[config.mk]
export PLATFORM = ihp-sg13g2
export DESIGN_NAME = button_event_scheduler
export DESIGN_NICKNAME = d
export VERILOG_FILES = /design/src/rtl/button_event_scheduler.sv
export SDC_FILE = /design/constraint.sdc
export NUM_CORES = 1
export LEC_CHECK = 0
export BUFFER_PORTS_ARGS = -buffer_cell sg13g2_buf_2
export CORE_UTILIZATION = 31
export CTS_CLUSTER_SIZE = 6
export DETAILED_ROUTE_END_ITERATION = 16
export GPL_TIMING_DRIVEN = 0
export PLACE_DENSITY = 0.49
export REMOVE_ABC_BUFFERS = 1
export SETUP_SLACK_MARGIN = 0.1
export SLEW_MARGIN = 20
export SYNTH_ARGS = -nofsm -noshare
export SYNTH_HDL_FRONTEND = slang
export SYNTH_SLANG_ARGS = --single-unit
export TNS_END_PERCENT = 20
[constraint.sdc]
create_clock -name clk -period 1.4 [get_ports clk]
set_input_delay 0.28 -clock clk [delete_from_list [all_inputs] [get_ports clk]]
set_output_delay 0.28 -clock clk [all_outputs]
set_load 0.02 [all_outputs]
[src/rtl/button_event_scheduler.sv]
// -----------------------------------------------------------------------------
// button_event_scheduler
//
// Turns debounced button levels into discrete PRESS / RELEASE / LONG / REPEAT
// events and serialises them onto one valid/ready event port.
//
// Structure:
//   - free-running millisecond prescaler producing a one-cycle tick
//   - one IDLE/DOWN/HOLD detection FSM per button with a 16-bit ms counter
//   - one pending event slot per button
//   - round-robin arbiter feeding a single registered output stage
//
// Ports:
//   clk        in   system clock
//   rst_n      in   asynchronous active-low reset
//   btn_level  in   [NUM_BTN] debounced levels, 1 = pressed (clk domain)
//   enable     in   1 = event detection active; 0 parks every FSM in IDLE
//   evt_valid  out  event available
//   evt_ready  in   consumer ready
//   evt_id     out  [IDW] button index of the event
//   evt_type   out  [2] 00 PRESS, 01 RELEASE, 10 LONG, 11 REPEAT
//   evt_drop   out  one-cycle pulse when a generated event was discarded
//   btn_held   out  [NUM_BTN] 1 while that button's FSM is in HOLD
//   dbg_state  out  [2*NUM_BTN] FSM state of each button, button i at [2i+:2]
//
// Handshake: an event transfers on a rising edge where evt_valid=1 and
// evt_ready=1. Once evt_valid is raised, evt_id/evt_type stay stable and
// evt_valid stays high until that transfer; evt_valid never depends
// combinationally on evt_ready.
// -----------------------------------------------------------------------------
module button_event_scheduler #(
  parameter int CLK_FREQ  = 50_000_000,
  parameter int NUM_BTN   = 4,
  parameter int LONG_MS   = 1000,
  parameter int REPEAT_MS = 200,
  parameter int REPEAT_EN = 1,
  localparam int IDW      = (NUM_BTN > 1) ? $clog2(NUM_BTN) : 1
) (
  input  logic                   clk,
  input  logic                   rst_n,
  input  logic [NUM_BTN-1:0]     btn_level,
  input  logic                   enable,
  output logic                   evt_valid,
  input  logic                   evt_ready,
  output logic [IDW-1:0]         evt_id,
  output logic [1:0]             evt_type,
  output logic                   evt_drop,
  output logic [NUM_BTN-1:0]     btn_held,
  output logic [2*NUM_BTN-1:0]   dbg_state
);

  localparam int TICK_DIV = (CLK_FREQ / 1000 > 0) ? CLK_FREQ / 1000 : 1;
  localparam int PW       = (TICK_DIV > 1) ? $clog2(TICK_DIV) : 1;

  localparam logic [1:0] EV_PRESS   = 2'b00;
  localparam logic [1:0] EV_RELEASE = 2'b01;
  localparam logic [1:0] EV_LONG    = 2'b10;
  localparam logic [1:0] EV_REPEAT  = 2'b11;

  localparam logic [15:0] LONG_LAST   = 16'(LONG_MS - 1);
  localparam logic [15:0] REPEAT_LAST = 16'(REPEAT_MS - 1);

  typedef enum logic [1:0] {
    ST_IDLE = 2'd0,
    ST_DOWN = 2'd1,
    ST_HOLD = 2'd2
  } state_e;

  // ---------------------------------------------------------------------------
  // Millisecond prescaler (runs regardless of enable)
  // ---------------------------------------------------------------------------
  logic [PW-1:0] presc_q, presc_d;
  logic          tick;

  always_comb begin
    tick    = (presc_q == PW'(TICK_DIV - 1));
    presc_d = tick ? '0 : presc_q + 1'b1;
  end

  // ---------------------------------------------------------------------------
  // State
  // ---------------------------------------------------------------------------
  state_e        state_q     [NUM_BTN];
  state_e        state_d     [NUM_BTN];
  logic [15:0]   cnt_q       [NUM_BTN];
  logic [15:0]   cnt_d       [NUM_BTN];
  logic [NUM_BTN-1:0] gen_v;
  logic [1:0]    gen_type    [NUM_BTN];

  logic [NUM_BTN-1:0] pend_v_q, pend_v_d;
  logic [1:0]    pend_type_q [NUM_BTN];
  logic [1:0]    pend_type_d [NUM_BTN];

  logic          evt_valid_q, evt_valid_d;
  logic [IDW-1:0] evt_id_q,   evt_id_d;
  logic [1:0]    evt_type_q,  evt_type_d;
  logic          evt_drop_q,  evt_drop_d;
  logic [IDW-1:0] last_grant_q, last_grant_d;

  logic          load_out;
  logic          found;
  logic [IDW-1:0] sel;
  logic [IDW-1:0] cand;
  logic [NUM_BTN-1:0] grant;

  // ---------------------------------------------------------------------------
  // Per-button detection FSMs (next state + generated event)
  // Release is checked before the tick so it wins a coincident tick.
  // ---------------------------------------------------------------------------
  always_comb begin
    for (int i = 0; i < NUM_BTN; i++) begin
      state_d[i]  = state_q[i];
      cnt_d[i]    = cnt_q[i];
      gen_v[i]    = 1'b0;
      gen_type[i] = EV_PRESS;

      if (!enable) begin
        state_d[i] = ST_IDLE;
        cnt_d[i]   = '0;
      end else begin
        case (state_q[i])
          ST_IDLE: begin
            if (btn_level[i]) begin
              gen_v[i]    = 1'b1;
              gen_type[i] = EV_PRESS;
              cnt_d[i]    = '0;
              state_d[i]  = ST_DOWN;
            end
          end
          ST_DOWN: begin
            if (!btn_level[i]) begin
              gen_v[i]    = 1'b1;
              gen_type[i] = EV_RELEASE;
              state_d[i]  = ST_IDLE;
            end else if (tick) begin
              if (cnt_q[i] == LONG_LAST) begin
                gen_v[i]    = 1'b1;
                gen_type[i] = EV_LONG;
                cnt_d[i]    = '0;
                state_d[i]  = ST_HOLD;
              end else begin
                cnt_d[i] = cnt_q[i] + 16'd1;
              end
            end
          end
          ST_HOLD: begin
            if (!btn_level[i]) begin
              gen_v[i]    = 1'b1;
              gen_type[i] = EV_RELEASE;
              state_d[i]  = ST_IDLE;
            end else if (tick && (REPEAT_EN != 0)) begin
              if (cnt_q[i] == REPEAT_LAST) begin
                gen_v[i]    = 1'b1;
                gen_type[i] = EV_REPEAT;
                cnt_d[i]    = '0;
              end else begin
                cnt_d[i] = cnt_q[i] + 16'd1;
              end
            end
          end
          default: begin
            state_d[i] = ST_IDLE;
            cnt_d[i]   = '0;
          end
        endcase
      end
    end
  end

  // ---------------------------------------------------------------------------
  // Round-robin arbiter: first pending slot after last_grant, wrapping.
  // A grant only happens when the output register is free to load.
  // ---------------------------------------------------------------------------
  always_comb begin
    load_out = !evt_valid_q || evt_ready;
    found    = 1'b0;
    sel      = '0;
    cand     = '0;
    grant    = '0;
    for (int k = 1; k <= NUM_BTN; k++) begin
      cand = IDW'((int'(last_grant_q) + k) % NUM_BTN);
      if (!found && pend_v_q[cand]) begin
        found = 1'b1;
        sel   = cand;
      end
    end
    if (load_out && found) begin
      grant[sel] = 1'b1;
    end
  end

  // ---------------------------------------------------------------------------
  // Pending slots. A slot being granted this cycle is free for a new event
  // at the same edge, which keeps one-event-per-cycle throughput.
  // ---------------------------------------------------------------------------
  always_comb begin
    evt_drop_d = 1'b0;
    for (int i = 0; i < NUM_BTN; i++) begin
      pend_v_d[i]    = pend_v_q[i] & ~grant[i];
      pend_type_d[i] = pend_type_q[i];
      if (gen_v[i]) begin
        if (!pend_v_q[i] || grant[i]) begin
          pend_v_d[i]    = 1'b1;
          pend_type_d[i] = gen_type[i];
        end else begin
          evt_drop_d = 1'b1;
        end
      end
    end
  end

  // ---------------------------------------------------------------------------
  // Output register
  // ---------------------------------------------------------------------------
  always_comb begin
    evt_valid_d  = evt_valid_q;
    evt_id_d     = evt_id_q;
    evt_type_d   = evt_type_q;
    last_grant_d = last_grant_q;
    if (load_out) begin
      if (found) begin
        evt_valid_d  = 1'b1;
        evt_id_d     = sel;
        evt_type_d   = pend_type_q[sel];
        last_grant_d = sel;
      end else begin
        evt_valid_d = 1'b0;
      end
    end
  end

  // ---------------------------------------------------------------------------
  // Registers
  // ---------------------------------------------------------------------------
  always_ff @(posedge clk or negedge rst_n) begin
    if (!rst_n) begin
      presc_q      <= '0;
      pend_v_q     <= '0;
      evt_valid_q  <= 1'b0;
      evt_id_q     <= '0;
      evt_type_q   <= EV_PRESS;
      evt_drop_q   <= 1'b0;
      last_grant_q <= IDW'(NUM_BTN - 1);
      for (int i = 0; i < NUM_BTN; i++) begin
        state_q[i]     <= ST_IDLE;
        cnt_q[i]       <= '0;
        pend_type_q[i] <= EV_PRESS;
      end
    end else begin
      presc_q      <= presc_d;
      pend_v_q     <= pend_v_d;
      evt_valid_q  <= evt_valid_d;
      evt_id_q     <= evt_id_d;
      evt_type_q   <= evt_type_d;
      evt_drop_q   <= evt_drop_d;
      last_grant_q <= last_grant_d;
      for (int i = 0; i < NUM_BTN; i++) begin
        state_q[i]     <= state_d[i];
        cnt_q[i]       <= cnt_d[i];
        pend_type_q[i] <= pend_type_d[i];
      end
    end
  end

  // ---------------------------------------------------------------------------
  // Outputs
  // ---------------------------------------------------------------------------
  always_comb begin
    evt_valid = evt_valid_q;
    evt_id    = evt_id_q;
    evt_type  = evt_type_q;
    evt_drop  = evt_drop_q;
    btn_held  = '0;
    dbg_state = '0;
    for (int i = 0; i < NUM_BTN; i++) begin
      btn_held[i]          = (state_q[i] == ST_HOLD);
      dbg_state[2*i +: 2]  = state_q[i];
    end
  end

endmodule

== After elaboration in Yosys (flattened, before gate mapping) ==
Index checks and enable logic that the tools add are counted.

* $add $sub $neg: 9
* Order comparisons: 7
* Equality and inequality tests: 49
* Muxes and demuxes: 172
* Bitwise logic cells: 9
* Reduce and logical (&&, ||, !) cells: 35

{| class="wikitable"
|+ Operator list
! cell !! number
|-
| $mux 16 || 33
|-
| $pmux 16 s3 || 4
|-
| $mux 2 || 58
|-
| $add 16x1->16 const B || 5
|-
| $eq 16x10->1 const B || 4
|-
| $eq 16x8->1 const B || 4
|-
| $ne 3x3->1 const B || 20
|-
| $mux 1 || 58
|-
| $ne 4x4->1 const B || 8
|-
| $pmux 2 s3 || 4
|-
| $reduce_and 5->1 || 4
|-
| $eq 16x16->1 const B || 1
|-
| $pmux 2 s2 || 4
|-
| $reduce_and 4->1 || 4
|-
| $lt 2x3->1 const B || 5
|-
| $ne 3x2->1 const B || 4
|-
| $pmux 1 s3 || 4
|-
| $reduce_and 2->1 || 5
|-
| $bmux 1 s2 || 4
|-
| $eq 2x1->1 const B || 4
|-
| $eq 2x2->1 const B || 4
|-
| $logic_not 1->1 || 8
|-
| $logic_not 2->1 || 4
|-
| $logic_and 1x1->1 || 5
|-
| other kinds (11) || 23
|}

* Register bits: 108
* Bits of input ports: 8
* Output and inout bits: 18
* Word-level logic and storage cells: 300

== Logic depth before layout (Yosys ltp) ==
* Depth in word-level cells: 27
* Mapped depth: 10
* Gate-level depth less buffers: 8

== Least setup slack after synthesis ==
No wires, ideal clock.

* Path type: register -> register
* Start point: reg cnt_q[48] (netlist bit)
* End point: reg cnt_q[62] (netlist bit)
* Library setup time: 0.118 ns
* Arrival time: 1.370 ns
* Data required time: 1.282 ns
* Setup slack: -0.088 ns
* Cell stages (with the launch flop): 11
* Path buffers: 4
* Period minus slack after synthesis: 1.488 ns
* Cell sequence: dfrbpq_1 buf_8 and3_2 buf_4 and4_1 buf_4 and3_1 and4_1 buf_4 nand4_1 mux2_1

* Cells in the longest elaborated chain, start to end: 6
* Elaborated cells between the ends (all ways): 11
* Those cells by class: add/sub: 1; eq/ne: 2; mux: 8

{| class="wikitable"
|+ RTL lines
! what !! line !! source
|-
| start, declared || 85 || <nowiki>logic [15:0] cnt_q [NUM_BTN];</nowiki>
|-
| start signal, assigned by index || 259 || <nowiki>cnt_q[i] <= cnt_d[i];</nowiki>
|-
| $add 16x1->16, or another cell as far along || 142, 157 ||
|-
| $mux 16, on equally long branches || 152, 136 ||
|-
| $mux 16, on equally long branches || 151, 135 ||
|-
| $mux 16, on equally long branches || 147, 131 ||
|-
| $pmux 16 s3 (*) || 121 || <nowiki>case (state_q[i])</nowiki>
|-
| $mux 16 (*) || 117 || <nowiki>if (!enable) begin</nowiki>
|}

Mark *: on every way between the ends. The rest lies on a longest branch, timed or not. The select of a mux whose other input is x is not followed.
A chain may end at the register's enable or synchronous reset.

== Final worst setup path ==
* Start point: reg presc_q[12]
* End point: reg pend_type_q[6] (netlist bit)

* Cells in the longest elaborated chain, start to end: 6
* Elaborated cells between the ends (all ways): 14
* Those cells by class: eq/ne: 1; mux: 12; reduce/logical: 1

{| class="wikitable"
|+ RTL lines
! what !! line !! source
|-
| start, declared || 72 || <nowiki>logic [PW-1:0] presc_q, presc_d;</nowiki>
|-
| start signal, assigned || 250 || <nowiki>presc_q <= presc_d;</nowiki>
|-
| $eq 16x16->1 (*) || 76 || <nowiki>tick = (presc_q == PW'(TICK_DIV - 1));</nowiki>
|-
| $mux 1, on equally long branches || 151, 135 ||
|-
| $mux 1, on equally long branches || 147, 131 ||
|-
| $pmux 1 s3 || 121 ||
|-
| $mux 1 || 117 ||
|-
| $reduce_and 2->1 (no line) || n/a ||
|-
| end signal, assigned by index || 260 || <nowiki>pend_type_q[i] <= pend_type_d[i];</nowiki>
|-
| end, declared || 91 || <nowiki>logic [1:0] pend_type_q [NUM_BTN];</nowiki>
|}

Mark *: on every way between the ends. The rest lies on a longest branch, timed or not.

==> qor.txt <==
Status: finished with violations
Failing checks: max-fanout violations, negative setup slack
Post-synth top area cell: dfrbpq_1
Post-DRT Antenna Nets: 0
Register bit count reported by yosys: 108
Min Clock Period, post-route: 1.523 ns
Main area contributors after synthesis: dfrbpq_1 (45%), o21ai_1 (5.7%), nor2_1 (3.9%), mux2_1 (3.5%), a21oi_1 (3.4%)
Req. time, crit path: 1.59 ns
Share of post-route cells with drive strength above 1: 20.40%
Core area: 0.03757 mm²
TritonCTS clock tree: built
Arr. time, crit path: 1.71 ns
Fmax achieved: 656.7 MHz
Hold path startpoint: btn_level[1]
Post-DP Area: 0.01190 mm²
Synthesized instance count: 761
RSZ-0062 raised after global routing: yes
Max-slew violations: 0
Critical Path Fanout Max: 3
Final hold violations: 0
Final setup fails: 53
Ant diodes: 0
DRC: 0
Drt wl/cell: 27.69 µm
Synth-to-Final Area Change: 15.49%
DR iter-0 viols: 288
Hold Buf Count CTS: 0
R2R cell count: 8
Clock root cell: buf_8
Maximum VDD drop: 8.222 mV
WHS Path Cells: 2
Starting Density: 31.45%
Dpl hpwl: 16.97 mm
FF-to-FF setup slack: -0.12 ns
PnR worst setup slack: -0.1227 ns
YS warnings: 1
Seq/Total Area, Yosys: 44.77%
Endpoint class of the critical path: register
Initial antenna violation count: 0
Top-area cell type share of the netlist area: 44.77%
Die width: 230.2 µm
WHS Endpoint: cnt_q[32]
Tot Pwr: 8098 µW
WL Metal2: 12.30 mm
Max cap viols: 0
First-pass GRT wire length: 37.12 mm
Top FF cell, synth: dfrbpq_1
CP startpoint kind: register
Fin nets: 854
Clock buffer count from CTS: 17
IO Count: 26
Crit path kind: reg -> reg
Worst r2r src: presc_q[12]
CTS clock-pin slew for the worst setup and hold paths: 0.03 ns
Routability cong.: 0.4411
Port Buffers: 25
Global route overflow: 0
Metal4 wire length: 382 µm
FILL cells: 2406
Metal3 wire len: 10.79 mm
Die Area: 0.05301 mm²
Pin count of the biggest net entering global routing: 17
Via density: 6.686
Detailed-router iteration count before antenna repair: 4
Tapcells: 0
Die Height: 230.2 µm
Post-synthesis instance area: 0.01182 mm²
Worst Skew: 0.007543 ns
Measured slew at the worst slew-check pin: 0.3502 ns
Pins over their fanout limit: 1
Worst-Skew Late Latency: 0.30 ns
Vias in the first global route: 5756
DRT Wirelength: 23.48 mm
Total track usage: 6.004%
CTS HTree Levels: 4
Vias: 5670
Leakage: 1.562 µW
Fin area: 0.01365 mm²
Tcrit/Tclk final: 108.8%
Power per cell area: 593.4 mW/mm²
RR Endpoint: pend_type_q[6]
Hold Path Class: in -> reg
Clock tree buffer depth: 2
Syn Area/Cell: 15.53 µm²
# rows: 51
Relative slew slack: 86.03%
Count of different cell masters after synthesis: 36
Sink Count: 108
-- area by class of cell --
type / count / area, µm² / share of cell area, %
clock buffer: 17 / 749.3 / 5.491
clock inverter: 4 / 21.77 / 0.1595
inverter: 39 / 215.9 / 1.582
multi-input combinational: 567 / 6180 / 45.28
sequential: 108 / 5331 / 39.06
timing repair buffer: 113 / 1150 / 8.429
-- flip-flops by register name, indices dropped and copies added, names as in the netlist --
| register | count |
|---|---|
| evt_type | 2 |
| pend_type_q | 8 |
| last_grant_q | 2 |
| pend_v_q | 4 |
| evt_id | 2 |
| cnt_q | 64 |
| dbg_state | 8 |
| presc_q | 16 |
| evt_drop | 1 |
| evt_valid | 1 |
-- worst max-delay path: stages (launching register included) --
cell,delay [ns]
dfrbpq_2,0.19
or4_1,0.21
buf_4,0.09
nor4_2,0.16
buf_8,0.12
nand4_1,0.15
o21ai_1,0.17
nor2b_2,0.15
mux2_1,0.16
-- cell usage in the layout (no fill, tap or decap), types with 6 or more instances in the layout --
| cell | instances |
|---|---|
| or2_1 | 11 |
| a22oi_1 | 6 |
| mux2_1 | 23 |
| a21oi_1 | 32 |
| buf_16 | 16 |
| nor3_1 | 13 |
| nand2_1 | 47 |
| nor2_2 | 9 |
| dfrbpq_2 | 22 |
| nand3b_1 | 6 |
| nand2b_1 | 14 |
| buf_4 | 12 |
| o21ai_1 | 74 |
| xnor2_1 | 16 |
| nor4_1 | 10 |
| and3_1 | 9 |
| a21o_1 | 23 |
| nand3_1 | 44 |
| buf_8 | 11 |
| nor2b_1 | 11 |
| inv_1 | 41 |
| dfrbpq_1 | 86 |
| xor2_1 | 9 |
| nand4_1 | 34 |
| buf_2 | 44 |
| nor2_1 | 56 |
| a21oi_2 | 14 |
| buf_1 | 47 |
| and2_1 | 26 |
| or3_1 | 24 |
| nor4_2 | 17 |
| nor3_2 | 10 |
-- synth_stat cells (16+ instances only) --
master	count
inv_1	39
a21oi_1	44
or3_1	24
nand3_1	44
o21ai_1	74
nand2_1	51
and2_1	27
dfrbpq_1	108
buf_1	31
a21o_1	23
nor2_1	64
nor4_1	22
nor3_1	18
xnor2_1	16
nand4_1	34
mux2_1	23
-- worst max-delay path by stage --
stage	depth (start not counted)	end	slack [ns]	startpoint
after floorplan	5	cnt_q[55]	-0.24	presc_q[0]
after global placement	7	cnt_q[46]	-1.14	enable
after detailed placement	13	cnt_q[38]	-1.10	enable
after CTS	7	cnt_q[62]	-0.14	presc_q[12]
after global routing	8	cnt_q[62]	-0.24	presc_q[3]
final	8	pend_type_q[6]	-0.12	presc_q[12]
-- routing by layer --
| metal | track usage, % | up-vias | part of all wire, % |
|---|---|---|---|
| Metal3 | 10.12 | 80 | 46 |
| Metal5 | 0 | - | 0 |
| Metal2 | 14.17 | 2648 | 52 |
| Metal4 | 0.09909 | 0 | 1.6 |
| Metal1 | - | 2942 | - |
-- cell families (layout without fill, tap and decap cells) --
group / count (synthesis) / count (layout) / share of synthesized area, %
AOI/OAI and AO/OA: 150 / 150 / 12.45
DFF: 108 / 108 / 44.77
and+or+nand+nor: 367 / 367 / 30.03
muxes: 25 / 25 / 4.176
buffers and inverters: 86 / 173 / 5.497
xor gates and xnor gates: 25 / 25 / 3.071
-- stage by stage --
stage / setup slack, ns / utilization, % / hold slack [ns] / std cells / setup TNS [ns]
2_1_floorplan: -0.2405 / - / 0.2631 / 714 / -5.749
3_3_place_gp: -1.141 / 30.89 / 0.2813 / 739 / -114.69
3_5_place_dp: -1.101 / 31.67 / 0.2853 / 779 / -44.09
4_1_cts: -0.1365 / 35.51 / 0.1559 / 836 / -3.216
5_1_grt: -0.2385 / 36.33 / 0.1409 / 848 / -9.276
6_report: -0.1227 / 36.33 / 0.1777 / 848 / -2.884
-- power by group --
| part | internal, µW | switching (µW) | total (µW) |
|---|---|---|---|
| combinational | 421 | 509 | 930 |
| clock | 1720 | 930 | 2650 |
| sequential | 4420 | 97.3 | 4520 |
-- timing repair --
item / 4_1_cts / 5_1_grt
setup buffers: 37 / 12
resized for setup: 78 / 47
pin swaps: 60 / 40
setup endpoints to repair: 97 / 92
(Power assumes the default switching activity.)
